Note: the PDK is modified. The flow below ran on ASAP7 with modified .lib files, in which the cells' delays, pin capacitances and power were randomly rescaled. The results are therefore not those of the original ASAP7. The other PDK files (.lef, .gds, wire RC) are unchanged.

[src/rtl/i3c_xfer_sequencer.sv]
// Purpose: sequences one I3C private transfer (START, address byte, N data bytes, optional STOP)
//          and returns one response per descriptor with a status code and a byte count.
// Latency: one command is outstanding at a time; its pulse fires on the first cycle of the state.
// Backpressure: the tx, rx and response streams use valid/ready. A stalled rx byte holds the bus,
//          so no rx_cmd is issued until that byte is taken.
//
// Ports:
//   clk_i, rst_ni                           clock and async active-low reset
//   desc_*                                  descriptor in: addr, rnw, len, stop
//   tx_valid_i/tx_ready_o/tx_data_i         write-data stream in
//   rx_valid_o/rx_ready_i/rx_data_o         read-data stream out
//   abort_i                                 level request for early termination
//   fsm_*_cmd_o, fsm_tx_data_o              command pulses and tx byte to the controller FSM
//   fsm_rx_data_i, fsm_cmd_done_i, fsm_nack_i   completion from the controller FSM
//   resp_valid_o/resp_ready_i/resp_err_o/resp_len_o   response out
//   busy_o                                  high whenever the sequencer is not idle
module i3c_xfer_sequencer #(
    parameter int unsigned LenWidth      = 12,
    parameter int unsigned TimeoutCycles = 65535
) (
    input  logic                clk_i,
    input  logic                rst_ni,
    input  logic                desc_valid_i,
    output logic                desc_ready_o,
    input  logic [6:0]          desc_addr_i,
    input  logic                desc_rnw_i,
    input  logic [LenWidth-1:0] desc_len_i,
    input  logic                desc_stop_i,
    input  logic                tx_valid_i,
    output logic                tx_ready_o,
    input  logic [7:0]          tx_data_i,
    output logic                rx_valid_o,
    input  logic                rx_ready_i,
    output logic [7:0]          rx_data_o,
    input  logic                abort_i,
    output logic                fsm_start_cmd_o,
    output logic                fsm_stop_cmd_o,
    output logic                fsm_tx_cmd_o,
    output logic                fsm_rx_cmd_o,
    output logic [7:0]          fsm_tx_data_o,
    input  logic [7:0]          fsm_rx_data_i,
    input  logic                fsm_cmd_done_i,
    input  logic                fsm_nack_i,
    output logic                resp_valid_o,
    input  logic                resp_ready_i,
    output logic [2:0]          resp_err_o,
    output logic [LenWidth-1:0] resp_len_o,
    output logic                busy_o
);

    localparam int unsigned TmoW = (TimeoutCycles > 0) ? $clog2(TimeoutCycles + 1) : 1;
    localparam logic [TmoW-1:0] TmoLast = (TimeoutCycles > 0) ? TmoW'(TimeoutCycles - 1) : '0;

    localparam logic [2:0] ErrAddrNack = 3'd1;
    localparam logic [2:0] ErrDataNack = 3'd2;
    localparam logic [2:0] ErrAborted  = 3'd3;
    localparam logic [2:0] ErrTimeout  = 3'd4;

    typedef enum logic [3:0] {
        S_IDLE,
        S_START,
        S_ADDR,
        S_TX_FETCH,
        S_TX,
        S_RX,
        S_RX_PUSH,
        S_STOP,
        S_RESP
    } state_e;

    state_e                state_q, state_d;
    logic                  entry_q, entry_d;
    logic [6:0]            addr_q, addr_d;
    logic                  rnw_q, rnw_d;
    logic [LenWidth-1:0]   len_q, len_d;
    logic                  stop_q, stop_d;
    logic [2:0]            err_q, err_d;
    logic [LenWidth-1:0]   cnt_q, cnt_d;
    logic [7:0]            txb_q, txb_d;
    logic [7:0]            rxb_q, rxb_d;
    logic [TmoW-1:0]       tmo_q, tmo_d;

    logic                  cmd_state;
    logic                  done_ok;
    logic                  tmo_hit;
    logic [LenWidth-1:0]   cnt_inc;
    state_e                end_sel;

    assign cmd_state = (state_q == S_START) || (state_q == S_ADDR) || (state_q == S_TX) ||
                       (state_q == S_RX)    || (state_q == S_STOP);
    // The pulse cycle itself cannot carry a completion, so done only counts once waiting.
    assign done_ok   = cmd_state && !entry_q && fsm_cmd_done_i;
    // A done arriving in the expiry cycle takes priority over the timeout.
    assign tmo_hit   = (TimeoutCycles != 0) && cmd_state && (tmo_q == TmoLast) && !fsm_cmd_done_i;
    assign cnt_inc   = cnt_q + 1'b1;
    // Errors always divert to STOP before reaching here, so only the stop flag matters.
    assign end_sel   = stop_q ? S_STOP : S_RESP;

    always_comb begin
        state_d         = state_q;
        addr_d          = addr_q;
        rnw_d           = rnw_q;
        len_d           = len_q;
        stop_d          = stop_q;
        err_d           = err_q;
        cnt_d           = cnt_q;
        txb_d           = txb_q;
        rxb_d           = rxb_q;
        desc_ready_o    = 1'b0;
        tx_ready_o      = 1'b0;
        rx_valid_o      = 1'b0;
        resp_valid_o    = 1'b0;
        fsm_start_cmd_o = 1'b0;
        fsm_stop_cmd_o  = 1'b0;
        fsm_tx_cmd_o    = 1'b0;
        fsm_rx_cmd_o    = 1'b0;
        fsm_tx_data_o   = 8'h00;

        case (state_q)
            S_IDLE: begin
                desc_ready_o = 1'b1;
                if (desc_valid_i) begin
                    addr_d  = desc_addr_i;
                    rnw_d   = desc_rnw_i;
                    len_d   = desc_len_i;
                    stop_d  = desc_stop_i;
                    err_d   = '0;
                    cnt_d   = '0;
                    state_d = S_START;
                end
            end
            S_START: begin
                fsm_start_cmd_o = entry_q;
                if (done_ok) begin
                    // An abort seen here skips the address byte entirely.
                    if (abort_i) begin
                        err_d   = ErrAborted;
                        state_d = S_STOP;
                    end else begin
                        state_d = S_ADDR;
                    end
                end else if (tmo_hit) begin
                    err_d   = ErrTimeout;
                    state_d = S_RESP;
                end
            end
            S_ADDR: begin
                fsm_tx_cmd_o  = entry_q;
                fsm_tx_data_o = {addr_q, rnw_q};
                if (done_ok) begin
                    if (fsm_nack_i) begin
                        err_d   = ErrAddrNack;
                        state_d = S_STOP;
                    end else if (abort_i) begin
                        err_d   = ErrAborted;
                        state_d = S_STOP;
                    end else if (len_q == '0) begin
                        state_d = end_sel;
                    end else begin
                        state_d = rnw_q ? S_RX : S_TX_FETCH;
                    end
                end else if (tmo_hit) begin
                    err_d   = ErrTimeout;
                    state_d = S_RESP;
                end
            end
            S_TX_FETCH: begin
                tx_ready_o = 1'b1;
                if (abort_i) begin
                    err_d   = ErrAborted;
                    state_d = S_STOP;
                end else if (tx_valid_i) begin
                    txb_d   = tx_data_i;
                    state_d = S_TX;
                end
            end
            S_TX: begin
                fsm_tx_cmd_o  = entry_q;
                fsm_tx_data_o = txb_q;
                if (done_ok) begin
                    if (fsm_nack_i) begin
                        err_d   = ErrDataNack;
                        state_d = S_STOP;
                    end else begin
                        // The ACKed byte counts even if an abort ends the transfer here.
                        cnt_d = cnt_inc;
                        if (abort_i) begin
                            err_d   = ErrAborted;
                            state_d = S_STOP;
                        end else if (cnt_inc == len_q) begin
                            state_d = end_sel;
                        end else begin
                            state_d = S_TX_FETCH;
                        end
                    end
                end else if (tmo_hit) begin
                    err_d   = ErrTimeout;
                    state_d = S_RESP;
                end
            end
            S_RX: begin
                fsm_rx_cmd_o = entry_q;
                if (done_ok) begin
                    if (abort_i) begin
                        err_d   = ErrAborted;
                        state_d = S_STOP;
                    end else begin
                        rxb_d   = fsm_rx_data_i;
                        state_d = S_RX_PUSH;
                    end
                end else if (tmo_hit) begin
                    err_d   = ErrTimeout;
                    state_d = S_RESP;
                end
            end
            S_RX_PUSH: begin
                rx_valid_o = 1'b1;
                // Abort drops the held byte uncounted, even if it is taken the same cycle.
                if (abort_i) begin
                    err_d   = ErrAborted;
                    state_d = S_STOP;
                end else if (rx_ready_i) begin
                    cnt_d   = cnt_inc;
                    state_d = (cnt_inc == len_q) ? end_sel : S_RX;
                end
            end
            S_STOP: begin
                fsm_stop_cmd_o = entry_q;
                if (done_ok) begin
                    state_d = S_RESP;
                end else if (tmo_hit) begin
                    err_d   = ErrTimeout;
                    state_d = S_RESP;
                end
            end
            S_RESP: begin
                resp_valid_o = 1'b1;
                if (resp_ready_i) begin
                    state_d = S_IDLE;
                end
            end
            default: begin
                state_d = S_IDLE;
            end
        endcase
    end

    // Every command state is entered from a different state, so a state change marks entry.
    assign entry_d = (state_d != state_q);

    always_comb begin
        tmo_d = '0;
        if (cmd_state && (state_d == state_q)) begin
            tmo_d = tmo_q + 1'b1;
        end
    end

    always_ff @(posedge clk_i or negedge rst_ni) begin
        if (!rst_ni) begin
            state_q <= S_IDLE;
            entry_q <= 1'b0;
            addr_q  <= '0;
            rnw_q   <= 1'b0;
            len_q   <= '0;
            stop_q  <= 1'b0;
            err_q   <= '0;
            cnt_q   <= '0;
            txb_q   <= '0;
            rxb_q   <= '0;
            tmo_q   <= '0;
        end else begin
            state_q <= state_d;
            entry_q <= entry_d;
            addr_q  <= addr_d;
            rnw_q   <= rnw_d;
            len_q   <= len_d;
            stop_q  <= stop_d;
            err_q   <= err_d;
            cnt_q   <= cnt_d;
            txb_q   <= txb_d;
            rxb_q   <= rxb_d;
            tmo_q   <= tmo_d;
        end
    end

    assign rx_data_o  = rxb_q;
    assign resp_err_o = err_q;
    assign resp_len_o = cnt_q;
    assign busy_o     = (state_q != S_IDLE);

endmodule

[config.mk]
export PLATFORM = asap7
export DESIGN_NAME = i3c_xfer_sequencer
export DESIGN_NICKNAME = d
export VERILOG_FILES = /design/src/rtl/i3c_xfer_sequencer.sv
export SDC_FILE = /design/constraint.sdc
export NUM_CORES = 1
export LEC_CHECK = 0
export BC_NLDM_LIB_FILES = /design/modified/asap7sc7p5t_AO_RVT_FF_nldm_211120.lib /design/modified/asap7sc7p5t_INVBUF_RVT_FF_nldm_220122.lib /design/modified/asap7sc7p5t_OA_RVT_FF_nldm_211120.lib /design/modified/asap7sc7p5t_SIMPLE_RVT_FF_nldm_211120.lib /design/modified/asap7sc7p5t_SEQ_RVT_FF_nldm_220123.lib
export BUFFER_PORTS_ARGS = -buffer_cell BUFx2_ASAP7_75t_R
export CAP_MARGIN = 20
export CELL_PAD_IN_SITES_DETAIL_PLACEMENT = 0
export CELL_PAD_IN_SITES_GLOBAL_PLACEMENT = 1
export CORE_MARGIN = 2
export CORE_UTILIZATION = 30
export CORNER = BC
export DETAILED_ROUTE_END_ITERATION = 10
export PLACE_DENSITY = 0.56
export SETUP_SLACK_MARGIN = 10.0
export SKIP_LAST_GASP = 1
export SLEW_MARGIN = 10
export SYNTH_ARGS = -nofsm -noshare
export SYNTH_HDL_FRONTEND = slang
export SYNTH_SLANG_ARGS = --single-unit
[constraint.sdc]
# times in ps, capacitances in fF
create_clock -name clk_i -period 810 [get_ports clk_i]
set_input_delay 81 -clock clk_i [delete_from_list [all_inputs] [get_ports clk_i]]
set_output_delay 81 -clock clk_i [all_outputs]
set_load 2 [all_outputs]
[asap7_excerpts/config.mk]
# Excerpt of asap7/config.mk
# A value set with ?= is a default, which the design's own settings replace.
export DONT_USE_CELLS          = *x1p*_ASAP7* *xp*_ASAP7*
export DONT_USE_CELLS          += SDF* ICG*
export IO_PLACER_H             ?= M4
export IO_PLACER_V             ?= M5
export PLACE_DENSITY ?= 0.60
export MIN_ROUTING_LAYER       ?= M2
export MIN_CLK_ROUTING_LAYER   ?= M4
export MAX_ROUTING_LAYER       ?= M7
[asap7_excerpts/tech.lef]
# Excerpt of asap7/lef/asap7_tech_1x_201209.lef
LAYER M2
  TYPE ROUTING ;
  DIRECTION HORIZONTAL ;
  WIDTH 0.018 ;
  PITCH 0.045 0.036 ;
END M2
LAYER M3
  TYPE ROUTING ;
  DIRECTION VERTICAL ;
  PITCH 0.036 ;
  WIDTH 0.018 ;
END M3
LAYER M4
  TYPE ROUTING ;
  DIRECTION HORIZONTAL ;
  PITCH 0.048 ;
  WIDTH 0.024 ;
END M4
LAYER M5
  TYPE ROUTING ;
  DIRECTION VERTICAL ;
  PITCH 0.048 ;
  WIDTH 0.024 ;
END M5
LAYER M6
  TYPE ROUTING ;
  DIRECTION HORIZONTAL ;
  PITCH 0.064 ;
  WIDTH 0.032 ;
END M6
LAYER M7
  TYPE ROUTING ;
  DIRECTION VERTICAL ;
  PITCH 0.064 ;
  WIDTH 0.032 ;
  TYPE ROUTING ;
  DIRECTION VERTICAL ;
END M7
# Excerpt of asap7/lef/asap7sc7p5t_28_R_1x_220121a.lef
SITE asap7sc7p5t
  CLASS CORE ;
  SIZE 0.054 BY 0.270 ;
END asap7sc7p5t
[asap7_excerpts/setRC.tcl]
# Excerpt of asap7/setRC.tcl
# kohm/um and fF/um, for estimates until the routed wires are extracted.
set_layer_rc -layer M2 -resistance 4.62311E-02 -capacitance 1.84542E-01
set_layer_rc -layer M3 -resistance 3.63251E-02 -capacitance 1.53955E-01
set_layer_rc -layer M4 -resistance 2.03083E-02 -capacitance 1.89434E-01
set_layer_rc -layer M5 -resistance 1.93005E-02 -capacitance 1.71593E-01
set_layer_rc -layer M6 -resistance 1.18619E-02 -capacitance 1.76146E-01
set_layer_rc -layer M7 -resistance 1.25311E-02 -capacitance 1.47030E-01
set_wire_rc -signal -resistance 3.23151E-02 -capacitance 1.73323E-01
set_wire_rc -clock -resistance 5.13971E-02 -capacitance 1.44549E-01
[asap7_excerpts/modified/cells.lib]
/* Modified .lib (not the original ASAP7 values) */
/* Excerpt of the modified library that the flow read. Cells: for some kinds of gate, the type with
   the most instances after synthesis of run 1. It also covers part of the worst setup path after
   layout of run 1. Delay tables are given for some arcs of that path, cut to the rows and columns
   near its slews and loads. Of an arc's conditions, only those that set its delay on the path are
   kept. Further tables are examples, with their first few index points only. Units and nominal
   conditions, the same in each file, are given once. Everything else is left out. */
/* /design/modified/asap7sc7p5t_AO_RVT_FF_nldm_211120.lib (modified) */
library (asap7sc7p5t_AO_RVT_FF_nldm_211120) {
  delay_model : table_lookup;
  capacitive_load_unit (1,ff);
  leakage_power_unit : "1pW";
  time_unit : "1ps";
  voltage_unit : "1V";
  nom_voltage : 0.77;
  lu_table_template (delay_template_7x7_x1) {
    variable_1 : input_net_transition;
    variable_2 : total_output_net_capacitance;
  }
  power_lut_template (power_template_7x7_x1) {
    variable_1 : input_transition_time;
    variable_2 : total_output_net_capacitance;
  }
  cell (AO21x1_ASAP7_75t_R) {
    area : 0.08748;
    leakage_power () {
      value : 63.9718;
    }
    pin (Y) {
      direction : output;
      function : "(A1 * A2) + (B)";
      timing () {
        related_pin : "A1";
        timing_sense : positive_unate;
        timing_type : combinational;
        cell_rise (delay_template_7x7_x1) {
          index_1 ("5, 10");
          index_2 ("0.72, 1.44, 2.88");
          values ( \
            "21.7807, 25.7988, 32.9958", \
            "23.3316, 27.3562, 34.5437" \
          );
        }
      }
      internal_power () {
        related_pin : "B";
        when : "(!A1 * !A2)";
        rise_power (power_template_7x7_x1) {
          index_1 ("5, 10");
          index_2 ("0.72, 1.44, 2.88");
          values ( \
            "0.150721, 0.157812, 0.163961", \
            "0.143484, 0.149319, 0.155683" \
          );
        }
      }
    }
    pin (A1) {
      direction : input;
      capacitance : 0.78121;
    }
    pin (A2) {
      direction : input;
      capacitance : 0.799058;
    }
    pin (B) {
      direction : input;
      capacitance : 0.799423;
    }
  }
}
/* /design/modified/asap7sc7p5t_INVBUF_RVT_FF_nldm_220122.lib (modified) */
library (asap7sc7p5t_INVBUF_RVT_FF_nldm_211120) {
  lu_table_template (delay_template_7x7_x1) {
    variable_1 : input_net_transition;
    variable_2 : total_output_net_capacitance;
  }
  cell (BUFx2_ASAP7_75t_R) {
    area : 0.0729;
    leakage_power () {
      value : 50.4476;
    }
    pin (Y) {
      direction : output;
      function : "A";
      timing () {
        related_pin : "A";
        timing_sense : positive_unate;
        timing_type : combinational;
        cell_rise (delay_template_7x7_x1) {
          index_1 ("5, 10, 20");
          index_2 ("1.44, 2.88, 5.76");
          values ( \
            "15.7846, 18.6293, 23.6737", \
            "17.6812, 20.5187, 25.5662", \
            "21.0425, 23.8622, 28.8969" \
          );
        }
      }
    }
    pin (A) {
      direction : input;
      capacitance : 0.634746;
    }
  }
  cell (INVx1_ASAP7_75t_R) {
    area : 0.04374;
    leakage_power () {
      value : 20.8744;
    }
    pin (Y) {
      direction : output;
      function : "!A";
      timing () {
        related_pin : "A";
        timing_sense : negative_unate;
        timing_type : combinational;
        cell_rise (delay_template_7x7_x1) {
          index_1 ("5, 10, 20");
          index_2 ("0.72, 1.44");
          values ( \
            "6.33211, 8.73981", \
            "8.13408, 10.7901", \
            "10.6842, 14.2122" \
          );
        }
      }
    }
    pin (A) {
      direction : input;
      capacitance : 0.834134;
    }
  }
}
/* /design/modified/asap7sc7p5t_OA_RVT_FF_nldm_211120.lib (modified) */
library (asap7sc7p5t_OA_RVT_FF_nldm_211120) {
  lu_table_template (delay_template_7x7_x1) {
    variable_1 : input_net_transition;
    variable_2 : total_output_net_capacitance;
  }
  cell (OA211x2_ASAP7_75t_R) {
    area : 0.11664;
    pin (Y) {
      direction : output;
      function : "(A1 * B * C) + (A2 * B * C)";
      timing () {
        related_pin : "B";
        timing_sense : positive_unate;
        timing_type : combinational;
        when : "(A1 * A2 * C)";
        cell_fall (delay_template_7x7_x1) {
          index_1 ("5, 10, 20");
          index_2 ("5.76, 11.52, 23.04");
          values ( \
            "49.8646, 61.4428, 82.521", \
            "52.2667, 63.8417, 84.9402", \
            "56.9984, 68.6543, 89.75" \
          );
        }
      }
    }
    pin (A1) {
      direction : input;
      capacitance : 0.508696;
    }
    pin (A2) {
      direction : input;
      capacitance : 0.536194;
    }
    pin (B) {
      direction : input;
      capacitance : 0.410796;
    }
    pin (C) {
      direction : input;
      capacitance : 0.420425;
    }
  }
  cell (OA21x2_ASAP7_75t_R) {
    area : 0.10206;
    leakage_power () {
      value : 75.7715;
    }
    pin (Y) {
      direction : output;
      function : "(A1 * B) + (A2 * B)";
    }
    pin (A1) {
      direction : input;
      capacitance : 0.581256;
    }
    pin (A2) {
      direction : input;
      capacitance : 0.609581;
    }
    pin (B) {
      direction : input;
      capacitance : 0.598142;
    }
  }
}
/* /design/modified/asap7sc7p5t_SIMPLE_RVT_FF_nldm_211120.lib (modified) */
library (asap7sc7p5t_SIMPLE_RVT_FF_nldm_250407) {
  lu_table_template (delay_template_7x7) {
    variable_1 : input_net_transition;
    variable_2 : total_output_net_capacitance;
  }
  power_lut_template (power_template_7x7) {
    variable_1 : input_transition_time;
    variable_2 : total_output_net_capacitance;
  }
  cell (AND2x2_ASAP7_75t_R) {
    area : 0.08748;
    pin (Y) {
      direction : output;
      function : "(A * B)";
      timing () {
        related_pin : "A";
        timing_sense : positive_unate;
        timing_type : combinational;
        cell_fall (delay_template_7x7) {
          index_1 ("40, 80, 160");
          index_2 ("1.44, 2.88, 5.76");
          values ( \
            "44.1436, 48.2919, 55.2045", \
            "57.2704, 61.7649, 68.9473", \
            "76.2135, 81.2148, 88.9573" \
          );
        }
      }
    }
    pin (A) {
      direction : input;
      capacitance : 0.769117;
    }
    pin (B) {
      direction : input;
      capacitance : 0.784735;
    }
  }
  cell (AND3x1_ASAP7_75t_R) {
    area : 0.08748;
    cell_leakage_power : 49.6514;
    leakage_power () {
      value : 49.6514;
    }
    pin (Y) {
      direction : output;
      function : "(A * B * C)";
    }
    pin (A) {
      direction : input;
      capacitance : 0.888518;
    }
    pin (B) {
      direction : input;
      capacitance : 0.832928;
    }
    pin (C) {
      direction : input;
      capacitance : 0.877767;
    }
  }
  cell (NAND2x1_ASAP7_75t_R) {
    area : 0.08748;
    cell_leakage_power : 36.5114;
    leakage_power () {
      value : 36.5114;
    }
    pin (Y) {
      direction : output;
      function : "(!A) + (!B)";
      timing () {
        related_pin : "A";
        timing_sense : negative_unate;
        timing_type : combinational;
        cell_rise (delay_template_7x7) {
          index_1 ("5, 10");
          index_2 ("0.72, 1.44, 2.88");
          values ( \
            "15.3548, 19.3193, 27.0256", \
            "18.6001, 22.5882, 30.3471" \
          );
        }
      }
    }
    pin (A) {
      direction : input;
      capacitance : 1.48899;
    }
    pin (B) {
      direction : input;
      capacitance : 1.49116;
    }
  }
  cell (NOR2x1_ASAP7_75t_R) {
    area : 0.08748;
    cell_leakage_power : 22.4777;
    leakage_power () {
      value : 22.4777;
    }
    pin (Y) {
      direction : output;
      function : "(!A * !B)";
      timing () {
        related_pin : "A";
        timing_sense : negative_unate;
        timing_type : combinational;
        cell_rise (delay_template_7x7) {
          index_1 ("5, 10");
          index_2 ("0.72, 1.44, 2.88");
          values ( \
            "9.33562, 11.9348, 17.0185", \
            "11.0125, 13.6947, 18.8038" \
          );
        }
      }
      internal_power () {
        related_pin : "B";
        rise_power (power_template_7x7) {
          index_1 ("5, 10, 20");
          index_2 ("0.72, 1.44");
          values ( \
            "0.745955, 0.763194", \
            "0.726788, 0.741084", \
            "0.723401, 0.730655" \
          );
        }
      }
    }
    pin (A) {
      direction : input;
      capacitance : 1.26375;
    }
    pin (B) {
      direction : input;
      capacitance : 1.28086;
    }
  }
  cell (OR3x1_ASAP7_75t_R) {
    area : 0.08748;
    cell_leakage_power : 58.2454;
    leakage_power () {
      value : 58.2454;
    }
    pin (Y) {
      direction : output;
      function : "(A) + (B) + (C)";
    }
    pin (A) {
      direction : input;
      capacitance : 0.804045;
    }
    pin (B) {
      direction : input;
      capacitance : 0.75422;
    }
    pin (C) {
      direction : input;
      capacitance : 0.79491;
    }
  }
  cell (OR5x2_ASAP7_75t_R) {
    area : 0.13122;
    pin (Y) {
      direction : output;
      function : "(A) + (B) + (C) + (D) + (E)";
      timing () {
        related_pin : "B";
        timing_sense : positive_unate;
        timing_type : combinational;
        cell_fall (delay_template_7x7) {
          index_1 ("10, 20");
          index_2 ("2.88, 5.76, 11.52");
          values ( \
            "69.7722, 79.9017, 96.256", \
            "73.4309, 83.5642, 99.9041" \
          );
        }
      }
    }
    pin (A) {
      direction : input;
      capacitance : 0.697733;
    }
    pin (B) {
      direction : input;
      capacitance : 0.642728;
    }
    pin (C) {
      direction : input;
      capacitance : 0.640281;
    }
    pin (D) {
      direction : input;
      capacitance : 0.640129;
    }
    pin (E) {
      direction : input;
      capacitance : 0.691756;
    }
  }
  cell (TIEHIx1_ASAP7_75t_R) {
    area : 0.04374;
    cell_leakage_power : 0.553501;
    leakage_power () {
      value : 0.553501;
    }
    pin (H) {
      direction : output;
      function : "1";
    }
  }
  cell (XOR2x2_ASAP7_75t_R) {
    area : 0.16038;
    cell_leakage_power : 72.5512;
    leakage_power () {
      value : 72.5512;
    }
    pin (Y) {
      direction : output;
      function : "(A * !B) + (!A * B)";
      timing () {
        related_pin : "B";
        timing_sense : positive_unate;
        timing_type : combinational;
        when : "!A";
        cell_fall (delay_template_7x7) {
          index_1 ("40, 80");
          index_2 ("1.44, 2.88");
          values ( \
            "39.5847, 43.5585", \
            "48.4441, 52.6196" \
          );
        }
      }
    }
    pin (A) {
      direction : input;
      capacitance : 1.30453;
    }
    pin (B) {
      direction : input;
      capacitance : 1.41708;
    }
  }
}
/* /design/modified/asap7sc7p5t_SEQ_RVT_FF_nldm_220123.lib (modified) */
library (asap7sc7p5t_SEQ_RVT_FF_nldm_220123) {
  lu_table_template (delay_template_7x7) {
    variable_1 : input_net_transition;
    variable_2 : total_output_net_capacitance;
  }
  power_lut_template (passive_power_template_7x1) {
    variable_1 : input_transition_time;
  }
  cell (DFFASRHQNx1_ASAP7_75t_R) {
    area : 0.37908;
    leakage_power () {
      value : 141.097;
    }
    pin (QN) {
      direction : output;
      function : "IQN";
      timing () {
        related_pin : "CLK";
        timing_sense : non_unate;
        timing_type : rising_edge;
        cell_fall (delay_template_7x7) {
          index_1 ("20, 40");
          index_2 ("11.52, 23.04");
          values ( \
            "101.429, 138.275", \
            "106.955, 143.846" \
          );
        }
      }
    }
    pin (CLK) {
      direction : input;
      capacitance : 0.508184;
      internal_power () {
        when : "(!D * !RESETN * !SETN * !QN)";
        rise_power (passive_power_template_7x1) {
          index_1 ("5, 10, 20");
          values ( \
            "0.284325, 0.280211, 0.276226" \
          );
        }
      }
    }
    pin (D) {
      direction : input;
      capacitance : 0.629663;
    }
    pin (RESETN) {
      direction : input;
      capacitance : 0.810938;
    }
    pin (SETN) {
      direction : input;
      capacitance : 1.1761;
    }
    ff (IQN,IQNN) {
      clear : "!SETN";
      clocked_on : "CLK";
      next_state : "!D";
      preset : "!RESETN";
    }
  }
}
(results with the modified .lib)
; ---- Word-level counts from Yosys, hierarchy flattened
; Index checks and enable logic that the tools add are counted.
[classes]
add_sub_neg = 2
multipliers = 0
div_mod_pow = 0
order_cmp = 0
eq_ne = 18
shifts = 0
muxes = 50
bitwise = 1
reduce_logical = 24
[ops]
columns = op, n
row1 = $mux 4, 20
row2 = $mux 12, 5
row3 = $pmux 12 s3, 1
row4 = $pmux 4 s9, 1
row5 = $mux 3, 11
row6 = $pmux 3 s6, 1
row7 = $add 16x1->16 const B, 1
row8 = $eq 16x16->1 const B, 1
row9 = $eq 4x3->1 const B, 4
row10 = $mux 16, 1
row11 = $pmux 8 s2, 1
row12 = $add 12x1->12 const B, 1
row13 = $eq 12x12->1, 1
row14 = $logic_not 12->1, 1
row15 = $ne 2x2->1 const B, 6
row16 = $mux 1, 9
row17 = $reduce_and 3->1, 3
row18 = $eq 4x2->1 const B, 2
row19 = $reduce_and 6->1, 1
row20 = $reduce_bool 6->1, 1
row21 = $reduce_or 2->1, 3
row22 = $logic_and 1x1->1, 5
row23 = $eq 4x1->1 const B, 1
row24 = $eq 4x4->1, 1
row25 = 9 further kinds, 13
[totals]
register_bits = 73
latchBits = 0
ramBits = 0
mem_bits_ro = 0
in_bits = 46
out_inout_bits = 40
n_memories = 0

; ---- Depth between registers and ports, before layout
; Gate-level depths: netlist of run 1.
[logic_depth]
word_depth = 13
depth_mapped = 14

; ---- Worst setup path before layout of run 1
; No wires, ideal clock.
[synth_timing]
path_kind = reg-to-reg
start = register cnt_q[2], in the netlist resp_len_o[2]
end = register tmo_q[11]
setup_time_ps = 20.7
arrival_time_ps = 617.9
t_required_ps = 789.3
path_slack_ps = 171.4
stages_incl_launch_ff = 12
path_buffers = 2
period_less_slack_ps = 638.6
cell_sequence = DFFASRHQNx1 -> OR4x1 -> BUFx6f -> OR3x2 -> OR2x2 -> AO221x2 -> OR3x1 -> AO21x1 -> AO32x1 -> AOI211x1 -> BUFx6f -> AND4x2
[synth_between]
elab_chain_len = 10
[synth_lines]
columns = item, line_no
row1 = from (decl), 78  ; logic [LenWidth-1:0] cnt_q, cnt_d;
row2 = from (signal assigned), 279  ; cnt_q <= cnt_d;
row3 = $add 12x1->12 *, 95  ; assign cnt_inc = cnt_q + 1'b1;
row4 = $eq 12x12->1 *, "190, 224"
row5 = $mux 4, 190  ; end else if (cnt_inc == len_q) begin
row6 = $mux 4, 187  ; if (abort_i) begin
row7 = $mux 4, 181  ; if (fsm_nack_i) begin
row8 = $mux 4, 180  ; if (done_ok) begin
row9 = $pmux 4 s9 *, 119  ; case (state_q)
row10 = $eq 4x4->1 *, 253  ; if (cmd_state && (state_d == state_q)) begin
row11 = $logic_and 1x1->1 *, 253
row12 = $mux 16 *, 253
row13 = net tmo_d[11], 81  ; logic [TmoW-1:0] tmo_q, tmo_d;
row14 = to (signal assigned), 282  ; tmo_q <= tmo_d;
row15 = to (decl), 81
; Mark *: on every way through the listed nets, which the timed path passes. The rest lies on a longest branch.
; A chain may end at the register's enable or synchronous reset.

; ---- Worst setup path in the final report of run 1
[layout_timing]
start = register cnt_q[4], in the netlist resp_len_o[4]
end = register tmo_q[7]
; Same word-level chain as after synthesis.

; ---- Cells and area after synthesis of run 1, for the excerpt's cell types
[synth_cells_by_type]
columns = cell, n, area_um2
row1 = DFFASRHQNx1, 73, 27.673
row2 = AO21x1, 70, 6.124
row3 = INVx1, 52, 2.274
row4 = NOR2x1, 41, 3.587
row5 = BUFx2, 31, 2.260
row6 = AND3x1, 28, 2.449
row7 = NAND2x1, 28, 2.449
row8 = OR3x1, 28, 2.449
row9 = OA21x2, 20, 2.041
row10 = XOR2x2, 16, 2.566
row11 = AND2x2, 14, 1.225
row12 = OA211x2, 6, 0.700
row13 = OR5x2, 2, 0.262
row14 = TIEHIx1, 1, 0.044
row15 = other types (29), 139, 17.729
row16 = total, 549, 73.833

; ---- Worst setup path after layout of run 1, arc by arc
; Extracted parasitics: loads include the wires, and delays are computed at the effective capacitance, not at the whole load.
[layout_launch]
path_kind = reg-to-reg
launch_clock_arrival_ps = 59.2
[layout_path_arcs]
columns = cell, arc, edge_in_out, input_wire_delay_ps, in_slew_ps, output_load_fF, arc_delay_ps
row1 = DFFASRHQNx1, CLK to QN, rise to fall, 0.0, 21.1, 12.30, 103.6
row2 = OR5x1, D to Y, fall to fall, 1.7, 98.2, 3.78, 93.9
row3 = XOR2x2, B to Y, fall to fall, 0.3, 51.6, 0.81, 40.4
row4 = OR3x1, B to Y, fall to fall, 0.0, 11.7, 0.95, 37.9
row5 = OR5x2, B to Y, fall to fall, 0.1, 17.1, 4.98, 79.3
row6 = OR5x2, D to Y, fall to fall, 1.0, 43.8, 5.73, 94.4
row7 = AND2x2, A to Y, fall to fall, 0.6, 46.8, 1.84, 47.5
row8 = OR4x1, C to Y, fall to fall, 0.1, 16.7, 0.53, 46.6
row9 = OA211x2, B to Y, fall to fall, 0.0, 19.1, 16.66, 76.2
row10 = AND5x1, C to Y, fall to fall, 2.8, 77.5, 0.87, 58.3
[layout_path_end]
arrival_time_ps = 743.9
t_required_ps = 864.5
path_slack_ps = 120.6

(results with the modified .lib)
==> results of run 1 <==
-- layout make-up --
type | count | area, sq um | share of cell area (%)
multi-input combinational | 386 | 40.9 | 47.3
tie | 73 | 3.19 | 3.69
clock buffer | 16 | 2.16 | 2.50
timing repair buffer | 93 | 6.95 | 8.05
sequential | 73 | 27.7 | 32.0
tap | 114 | 3.32 | 3.85
inverter | 52 | 2.27 | 2.63
-- kinds of logic after synthesis --
group,count (synthesis),synth area share (%)
other,1,0.0592
and+or+nand+nor,213,27.7
AOI/OAI and AO/OA,144,21.3
buffers and inverters,89,7.13
xor gates and xnor gates,29,6.32
DFF,73,37.5
-- synthesized netlist by cell type (all sizes together) --
master,n,area share [%]
DFFASRHQN,73,37
AO21,70,8.3
INV,52,3.1
NOR2,41,4.9
BUF,37,4.0
NAND2,30,3.7
OR3,30,3.6
AND3,28,3.3
AND4,24,3.5
OA21,20,2.8
XOR2,16,3.5
AND2,14,1.7
OR4,13,1.8
XNOR2,13,2.8
OR2,10,1.2
AO32,9,1.4
OAI21,8,1.3
OAI22,8,1.6
OR5,8,1.3
AND5,7,1.1
AOI21,7,1.1
OA211,6,0.95
NOR3,5,1.1
AO22,3,0.53
AO31,3,0.95
AOI211,3,0.71
NAND3,3,0.65
AO221,2,0.41
AO211,1,0.32
AOI221,1,0.28
OA22,1,0.20
OA31,1,0.30
OA33,1,0.20
TIEHI,1,0.059
-- report_power, final --
group          internal, uW  leakage [uW]  total, uW  switching [uW]
clock network          49.2       0.00104       97.8            48.6
logic                   191        0.0231        405             214
registers               143       0.00598        210            67.3
total                   383        0.0301        713             330
-- metal layers --
metal | up-vias | GRT usage, % | share of wire, % | routed length (um)
M5 | 0 | 1.47 | 2.3 | 44
M1 | 2145 | - | - | -
M3 | 271 | 11.1 | 46 | 884
M6 | 0 | 0 | 0 | 0
M4 | 41 | 2.28 | 8.5 | 163
M7 | - | 0 | 0 | 0
M2 | 3268 | 14.1 | 43 | 819
-- flip-flops by register name, summed over array words and instances, names as in the netlist --
name,count
len_q,12
resp_len_o,12
rnw_q,1
txb_q,8
stop_q,1
addr_q,7
state_q,4
tmo_q,16
resp_err_o,3
rx_data_o,8
entry_q,1
-- path summary, 6_finish.rpt --
path | from | to | slack, ps | cells past startpoint
worst max-delay path | resp_len_o[4]$_DFFE_PN0P_ | tmo_q[7]$_DFF_PN0_ | 121 | 9
worst min-delay path | rst_ni | resp_len_o[0]$_DFFE_PN0P_ | 38 | 1
worst max register to register | resp_len_o[4]$_DFFE_PN0P_ | tmo_q[7]$_DFF_PN0_ | 121 | 9
worst min register to register | resp_err_o[2]$_DFFE_PN0P_ | resp_err_o[2]$_DFFE_PN0P_ | 78 | 2
max in group asynchronous | rst_ni | tmo_q[13]$_DFF_PN0_ | 658 | 2
min in group clk_i | tx_data_i[4] | txb_q[4]$_DFFE_PN0P_ | 38 | 2
-- through the flow --
| stage | cells | area, sq um | power, uW | util [%] | hold slack (ps) |
|---|---|---|---|---|---|
| after floorplan | 621 | 77.0 | 562 | - | 58.5 |
| after global placement | 791 | 84.3 | 619 | 35.1 | 79.1 |
| after detailed placement | 791 | 84.3 | 619 | 35.1 | 79.0 |
| after CTS | 807 | 86.4 | 717 | 36.0 | 34.8 |
| after global routing | 807 | 86.4 | 742 | 36.0 | 33.1 |
| final | 807 | 86.4 | 713 | 36.0 | 37.7 |
==> results.md, run 1 <==
* Final Max Tran Viols at 0
* Pleak at 0.0301 uW
* DR iter-0 viols at 172
* PD cells at 8250 nW/um^2
* GRT Resource Usage Total at 5.93%
* Slowest CP cell: DFFASRHQNx1
* Clk Latency, worst-skew pair at 60 ps
* Cell variety after synth at 43
* CTS clk-pin slew, worst paths at 21 ps
* Run status: complete, no violations
* DIE AREA at 388 sq um
* Core Box Area at 240 sq um
* WP data required at 865 ps
* Antenna diodes at 0
* Largest net degree at the start of global routing at 41
* Max Freq at 1450 MHz
* Vias at 5725
* Initial Utilization at 30.7%
* WL final at 1910 um
* Vias in the first global route at 5200
* FF+latch count, synth at 73
* WS Path Type: reg -> reg
* FILL cells at 1266
* Hold Violations, Final at 0
* Final nets at 734
* Max-slew headroom at 31.0%
* Area added between synthesis and finish at 17.1%
* Cells along the critical path: OR5x1 > XOR2x2 > OR3x1 > OR5x2 > OR5x2 > AND2x2 > OR4x1 > OA211x2 > AND5x1
* CP peak stage delay at 104 ps
* Setup TNS at 0 ps
* Critical path fanouts, max at 17
* Mapped Cells at 549
* Clock Skew at 3.68 ps
* RSZ-0062 raised after global routing: false
* DRT Pass-1 Iters at 4
* Worst path most repeated cell: OR5x2
* Max Cap Violations at 0
* Resized Gates After CTS at 0
* Most frequent cells in the layout: BUFx2 (86), DFFASRHQNx1 (73), TIEHIx1 (73)
* CTS tree: built
* Crit path capture type: flop
* Number of H-tree levels at 3
* Leading cell type in the layout, fill and taps excluded: BUFx2
* Total clock sinks at 73
* Place WS at 127 ps
* Via-to-Cell Ratio at 7.09
* CTS hold repair buffers at 0
* Crit path buf inv count at 0
* Placer Congestion at 0.541
* Clock buffer count from CTS at 9
* Global route overflow at 0
* Die width at 19.7 um
* Slew @ Worst Pin at 221 ps
* Final min period at 689 ps
* Std-Cell Rows at 57
* Setup violators final at 0
* Hpwl dp at 1460 um
* Max clock buf depth at 2
* Share of cells above drive strength 1 at 30.2%
* Delay-heaviest family, CP: simple AND/OR/NAND/NOR gates
* Setup Fix Bufs, Post-CTS at 0
* Post-route DRC at 0
* Avg WL per Cell at 2.37 um
* Post-route clock period utilization at 85.1%
* I/O Buffers at 85
* YS warnings at 1
* Global-route wire length before repair at 2930 um
* Die H at 19.7 um
* Startpoint types: flop
* Worst Path Arrival at 744 ps
* Clock tree root buffer cell: BUFx4
* Hold Crit Class: in -> async
* Synthesized cell area at 73.8 sq um
* I/O pins at 86
* Avg Cell Area, Syn at 0.134 sq um
* Maximum vdd drop at 1.94 mV
* PnR worst setup slack at 121 ps
* Seq/Total Area, Yosys at 37.5%
* Number of nets with antenna violations after routing at 0
(Power assumes the default switching activity.)
==> run 2: changes to the inputs <==
CORE_ASPECT_RATIO = 0.6   (was default)
PLACE_DENSITY = 0.58   (was 0.56)
SKIP_LAST_GASP = default   (was 1)
clock period = 610 ps   (was 810 ps; I/O delays follow)
(results with the modified .lib)
==> run 2 against run 1 <==
Net effect:
- clock-buffer cell count is 4 lower
- fmax rose by 14%
- setup slack worse by 110 ps
- die area is 1.1% higher
- critical endpoint is now tmo_q[10]$_DFF_PN0_
==> results.md, run 2 (synthesis gave the netlist of run 1 again) <==
* Run status: complete, no violations
* Slew @ Worst Pin at 215 ps (-6.33 ps)
* Via-to-Cell Ratio at 7.42 (+4.6%)
* Worst path most repeated cell: BUFx6f
* WL final at 2080 um (+8.7%)
* Post-route DRC at 0 (unchanged)
* Vias at 6097 (+6.5%)
* Final min period at 604 ps (-85.7 ps)
* Number of nets with antenna violations after routing at 0 (unchanged)
* Placer Congestion at 0.562 (+3.9%)
* Cells along the critical path: OR4x1 > BUFx6f > OR3x2 > OR2x2 > AO221x2 > OR5x2 > NAND2x1 > AO31x2 > OA211x2 > BUFx6f > AND5x1
* CTS tree: built
* Area added between synthesis and finish at 20.4%
* PnR worst setup slack at 6.32 ps (-114 ps)
* Setup TNS at 0 ps (unchanged)
* Vias in the first global route at 5411 (+4.1%)
* Max FFs per register at 16 (unchanged)
* Pleak at 0.0332 uW (+10%)
* Avg WL per Cell at 2.53 um (+6.7%)
* Final Max Tran Viols at 0 (unchanged)
* Total clock sinks at 73 (unchanged)
* WS Path Type: reg -> reg
* Max-slew headroom at 32.9% (+2.0 points)
* Final nets at 775 (+5.6%)
* Die H at 16.2 um (-18%)
* Slowest CP cell: OR5x2
* Share of cells above drive strength 1 at 34.3% (+4.2 points)
* Most flops, register: tmo_q
* Core Box Area at 240 sq um (-0.10%)
* Global route overflow at 0 (unchanged)
* Global-route wire length before repair at 3140 um (+6.9%)
* Worst Hold Depth at 2
* I/O Buffers at 85 (unchanged)
* Max clock buf depth at 2 (unchanged)
* WP data required at 653 ps (-212 ps)
* M2 usage at 16.7% (+2.6 points)
* Post-route clock period utilization at 99.0% (+14 points)
* R2R setup slack at 6 ps (-114 ps)
* Global Route M3 Usage at 10.3% (-0.81 points)
* Hpwl dp at 1630 um (+12%)
* Reg2Reg Capture Point: tmo_q[10]$_DFF_PN0_
* Most frequent cells in the layout: BUFx2 (87), DFFASRHQNx1 (73), TIEHIx1 (73)
* Setup violators final at 0 (unchanged)
* Max Freq at 1660 MHz (+14%)
* Worst Setup SP: resp_len_o[0]$_DFFE_PN0P_
* Initial Utilization at 30.8% (+0.032 points)
* GRT Resource Usage Total at 6.41% (+0.48 points)
* Clock buffer count from CTS at 9 (unchanged)
* Leading cell type in the layout, fill and taps excluded: BUFx2
* I/O pins at 86 (unchanged)
* Worst Path Arrival at 646 ps (-98 ps)
* R2R cell count at 11 (+2)
* Grt peak-use layer: M2
* Max Cap Violations at 0 (unchanged)
* Clk Latency, worst-skew pair at 62 ps (+2 ps)
* CP peak stage delay at 92 ps (-11 ps)
* Std-Cell Rows at 44 (-23%)
* Crit path capture: tmo_q[10]$_DFF_PN0_
* CTS hold repair buffers at 0 (unchanged)
* Clock tree root buffer cell: BUFx4
* Critical path fanouts, max at 10 (-7)
* Die width at 24.3 um (+23%)
* RSZ-0062 raised after global routing: true
* Power, Total at 959 uW (+34%)
* Number of H-tree levels at 3 (unchanged)
* Antenna diodes at 0 (unchanged)
* Startpoint types: flop
* Hold Violations, Final at 0 (unchanged)
* Worst r2r src: resp_len_o[0]$_DFFE_PN0P_
* CTS clk-pin slew, worst paths at 23 ps (+2 ps)
* DRT Pass-1 Iters at 4 (unchanged)
* Largest net degree at the start of global routing at 42 (+2.4%)
* DIE AREA at 392 sq um (+1.1%)
* Maximum vdd drop at 2.30 mV (+18%)
* M4 Usage GRT at 3.16% (+0.88 points)
* DR iter-0 viols at 130 (-24%)
* PD cells at 10800 nW/um^2 (+31%)
* Crit path capture type: flop
* Clock Skew at 4.37 ps (+0.683 ps)
* Hold Crit Class: in -> reg
* Place WS at -3.66 ps (-131 ps)
## run 2: changes by cell type in the layout (fill, tap and decap cells not counted), sizes merged
cell,change
BUF,+37
INV,+4
## run 2: final cells by class
cell class / instances / area [sq um]
multi-input combinational: 386 / 40.9
inverter: 52 / 2.27
timing repair buffer: 134 / 10.8
tie: 73 / 3.19
clock buffer: 12 / 1.24
tap: 88 / 2.57
clock inverter: 4 / 0.306
sequential: 73 / 27.7
fill: 1226 / 151
## run 2: routing by layer
| metal | wire, um | part of all wire (%) |
|---|---|---|
| M2 | 972 | 47 |
| M6 | 0 | 0 |
| M4 | 221 | 11 |
| M5 | 55 | 2.6 |
| M7 | 0 | 0 |
| M3 | 828 | 40 |
## run 2: how the worst min path moves through the flow
stage / startpoint / endpoint
3_3_place_gp: resp_err_o[2]$_DFFE_PN0P_ / resp_err_o[2]$_DFFE_PN0P_
6_report: tx_data_i[5] / txb_q[5]$_DFFE_PN0P_
3_5_place_dp: resp_err_o[2]$_DFFE_PN0P_ / resp_err_o[2]$_DFFE_PN0P_
4_1_cts: tx_data_i[5] / txb_q[5]$_DFFE_PN0P_
5_1_grt: tx_data_i[0] / txb_q[0]$_DFFE_PN0P_
2_1_floorplan: rst_ni / addr_q[0]$_DFFE_PN0P_
## run 2: timing repair
action                                  in CTS  in global routing
pin swaps                                    8                  3
gates resized for setup                      0                  1
setup buffers                                9                  2
endpoints found under the setup margin      17                 17
## run 2: where the power goes
group	internal, uW	leakage (uW)	switching, uW
combinational	273	0.0266	315
clock	38.7	0.000672	70.4
sequential	189	0.00598	71.7
total	501	0.0332	457
## run 2: worst max-delay path: cells and delay by family (launching register included)
family                 cells  cell delay [ps]
AND/OR/NAND/NOR            6              331
buffers and inverters      2               51
AO/OA/AOI/OAI              3              132
flip-flops                 1               64
## run 2: per-stage QoR
step / instance area [sq um] / std cells / hold slack, ps / utilization, %
6_report: 88.9 / 822 / 16.7 / 37.1
5_1_grt: 88.9 / 822 / 10.4 / 37.1
4_1_cts: 88.7 / 820 / 12.6 / 37.0
3_5_place_dp: 86.3 / 795 / 80.3 / 36.0
3_3_place_gp: 86.3 / 795 / 79.5 / 36.0
2_1_floorplan: 77.1 / 621 / 38.5 / -
==> run 3: changes to the inputs <==
ABC_AREA = 1   (was default)
PLACE_DENSITY = 0.7   (was 0.58)
clock period = 490 ps   (was 610 ps; I/O delays follow)
(results with the modified .lib)
==> run 3 against run 2 <==
Net effect:
- the flow now finishes with violations (negative setup slack)
- sequential power rose by 3%
- clock skew fell by 0.47 ps
- largest power group unchanged
- total power is 34% higher
- final area increased by 22%
- register-to-register slack got worse by 64 ps
- critical endpoint is now tmo_q[9]$_DFF_PN0_
- sequential share of layout area is 5.6 points lower
- global-route usage down 0.42 points
- hold slack got worse by 1.9 ps
==> results.md, run 3 <==
* Run status: complete, but fails checks
* Failing checks: negative setup slack
* Area added between synthesis and finish at 31.9%
* Max-slew headroom at 53.5% (+21 points)
* Top-count cell post-synth: INVx1
* Die H at 16.8 um (+4.2%)
* Post-layout util at 41.1% (+4.0 points)
* Post-Layout Cell Count at 1035 (+26%)
* Hpwl dp at 1650 um (+1.4%)
* Worst path most repeated cell: NOR2x1
* Vias in the first global route at 5788 (+7.0%)
* Number of H-tree levels at 3 (unchanged)
* Share of cells above drive strength 1 at 38.3% (+3.9 points)
* Post-route DRC at 0 (unchanged)
* Synthesized cell area at 82.2 sq um (+11%)
* M3 WL at 790 um (-4.6%)
* Slew @ Worst Pin at 149 ps (-65.9 ps)
* Max clock buf depth at 2 (unchanged)
* Leading cell type in the layout, fill and taps excluded: BUFx3
* CTS clk-pin slew, worst paths at 17 ps (-6 ps)
* Max FFs per register at 16 (unchanged)
* Clock tree root buffer cell: BUFx8
* Register share of total power at 20.9% (-6.3 points)
* Critical path fanouts, max at 5 (-5)
* Final nets at 984 (+27%)
* Place WS at -60.4 ps (-56.7 ps)
* Share of flip-flops with an asynchronous set or reset at 100% (unchanged)
* Std-Cell Rows at 46 (+4.5%)
* Maximum vdd drop at 3.64 mV (+58%)
* Slowest CP cell: DFFASRHQNx1
* Number of nets with antenna violations after routing at 0 (unchanged)
* Die width at 25.4 um (+4.6%)
* FF+latch count, synth at 73 (unchanged)
* Global-route wire length before repair at 3170 um (+0.96%)
* CP peak stage delay at 68 ps (-24 ps)
* Reg2Reg Capture Point: tmo_q[9]$_DFF_PN0_
* Max Freq at 1830 MHz (+10%)
* Hold Crit Class: in -> async
* Cells along the critical path: NOR2x2 > INVx4 > NOR2x2 > NAND2x2 > NOR2x2 > NOR2x1 > OAI21x1 > INVx2 > NOR2x1 > INVx1 > NOR2x1 > INVx2 > NOR2x1 > OAI21x1 > NOR2x1 > OAI21x1 > OAI21x1 > INVx2 > NOR2x2 > NOR3x2 > INVx5 > BUFx6f > NOR3x2
* FILL cells at 1382 (+13%)
* GRT Resource Usage Total at 5.99% (-0.42 points)
* PD cells at 11800 nW/um^2 (+9.7%)
* Via-to-Cell Ratio at 6.17 (-17%)
* M4 wire len at 271 um (+23%)
* Ranking of synthesized cells by instance count: INVx1 (126), NOR2x1 (111), DFFASRHQNx1 (73), AO21x1 (58), OAI21x1 (43)
* Most flops, register: tmo_q
* Largest net degree at the start of global routing at 74 (+76%)
* Antenna diodes at 0 (unchanged)
* Area after DPL at 105 sq um (+22%)
* Vias at 6389 (+4.8%)
* Post-route clock period utilization at 112% (+13 points)
* I/O Buffers at 85 (unchanged)
* DRT Pass-1 Iters at 4 (unchanged)
* Startpoint types: flop
* DR iter-0 viols at 122 (-6.2%)
* WP data required at 524 ps (-128 ps)
* Biggest area consumer among synthesized cells: DFFASRHQNx1
* Avg WL per Cell at 1.99 um (-21%)
* Global route overflow at 0 (unchanged)
* Net Sw Power at 653 uW (+43%)
* Most frequent cells in the layout: BUFx3 (139), INVx1 (123), NOR2x1 (110)
* Clk Latency, worst-skew pair at 55 ps (-7 ps)
* PnR worst setup slack at -57.9 ps (-64.2 ps)
* Final instance area at 109 sq um (+22%)
* R2R setup slack at -58 ps (-64 ps)
* Combinational share of power at 64.8% (+3.4 points)
* WS Path Type: reg -> reg
* Crit path capture type: flop
* WL final at 2060 um (-1.0%)
* Clock Skew at 3.89 ps (-0.475 ps)
* Core Box Area at 264 sq um (+10%)
* Avg Cell Area, Syn at 0.128 sq um (-5.0%)
* RSZ-0062 raised after global routing: true
* I/O pins at 86 (unchanged)
* Setup violators final at 17 (+17)
* Hold Violations, Final at 0 (unchanged)
* Total clock sinks at 73 (unchanged)
* Seq/Total Area, Yosys at 33.6% (-3.8 points)
* R2R cell count at 23 (+12)
* CTS hold repair buffers at 0 (unchanged)
* Clock power share at 14.3% (+2.9 points)
* Clock buffer count from CTS at 9 (unchanged)
* Setup TNS at -944 ps (-944 ps)
* Worst Path Arrival at 582 ps (-64 ps)
* M2 wire length at 943 um (-3.0%)
* Internal power at 630 uW (+26%)
* Max Cap Violations at 0 (unchanged)
* Worst r2r src: resp_len_o[4]$_DFFE_PN0P_
* Placed Instances at 1012 (+27%)
* CTS tree: built
* Placer Congestion at 0.554 (-1.4%)
* DIE AREA at 427 sq um (+9.0%)
* Cell variety after synth at 36 (-16%)
* Synth top area share at 33.6% (-3.8 points)
* Top_reg_cell synth: DFFASRHQNx1
* Top cells by area, synth: DFFASRHQNx1 (34%), NOR2x1 (12%), INVx1 (6.7%)
* DR top layer: M5
* Initial Utilization at 31.1% (+0.35 points)
* Mapped Cells at 644 (+17%)
* Net Sw Frac at 50.9% (+3.2 points)
* Pleak at 0.0403 uW (+21%)
* Final Max Tran Viols at 0 (unchanged)
* YS warnings at 1 (unchanged)
* Final min period at 548 ps (-55.8 ps)
run 3: power by group through the flow:
stage | Sequential [uW] | Clock (uW) | Combinational (uW)
after detailed placement | 272 | 0 | 816
after global routing | 271 | 196 | 870
after global placement | 271 | 0 | 816
final | 268 | 184 | 832
after floorplan | 271 | 0 | 642
after CTS | 268 | 188 | 834
run 3: layout make-up:
class,count,area (sq um),area share (%)
multi-input combinational,405,45.9,42.3
sequential,73,27.7,25.5
timing repair buffer,235,20.1,18.6
inverter,141,6.59,6.07
tie,73,3.19,2.94
tap,92,2.68,2.47
clock buffer,10,1.81,1.67
clock inverter,6,0.525,0.484
run 3: logic make-up after synthesis:
group,synth area share [%]
xor gates and xnor gates,3.32
AOI/OAI and AO/OA,19.3
buffers and inverters,10.7
and+or+nand+nor,32.9
DFF,33.6
other,0.0532
run 3: routing by layer:
layer  track usage [%]  vias to the layer above
M1                   -                     2537
M2                15.2                     3469
M3                9.21                      319
M4                3.99                       64
M5                1.28                        0
M6                   0                        0
M7                   0                        -
run 3: worst max-delay path: cells and delay by family (launching register included):
family | cells | cell delay, ps
compound gates | 4 | 97
buf+inv | 7 | 111
flops | 1 | 68
simple gates | 12 | 242
run 3: how the worst max path moves through the flow:
stage,cells past startpoint,end,startpoint
floorplan,23,tmo_q[10]$_DFF_PN0_,resp_len_o[4]$_DFFE_PN0P_
global placement,23,tmo_q[15]$_DFF_PN0_,resp_len_o[0]$_DFFE_PN0P_
detailed placement,23,tmo_q[2]$_DFF_PN0_,resp_len_o[0]$_DFFE_PN0P_
CTS,23,tmo_q[9]$_DFF_PN0_,resp_len_o[4]$_DFFE_PN0P_
global route,23,tmo_q[2]$_DFF_PN0_,resp_len_o[5]$_DFFE_PN0P_
finish,23,tmo_q[9]$_DFF_PN0_,resp_len_o[4]$_DFFE_PN0P_
run 3: stage by stage:
stage | hold slack [ps] | total power (uW)
after floorplan | 26.5 | 913
after global placement | 61.9 | 1090
after detailed placement | 61.9 | 1090
after CTS | 11.8 | 1290
after global routing | 11.2 | 1340
final | 14.8 | 1280
run 3: what timing repair did:
| item | 4_1_cts | 5_1_grt |
|---|---|---|
| resized for setup | 9 | 1 |
| endpoints found under the setup margin | 25 | 27 |
| setup buffers | 4 | 3 |
| pin swaps | 8 | 11 |
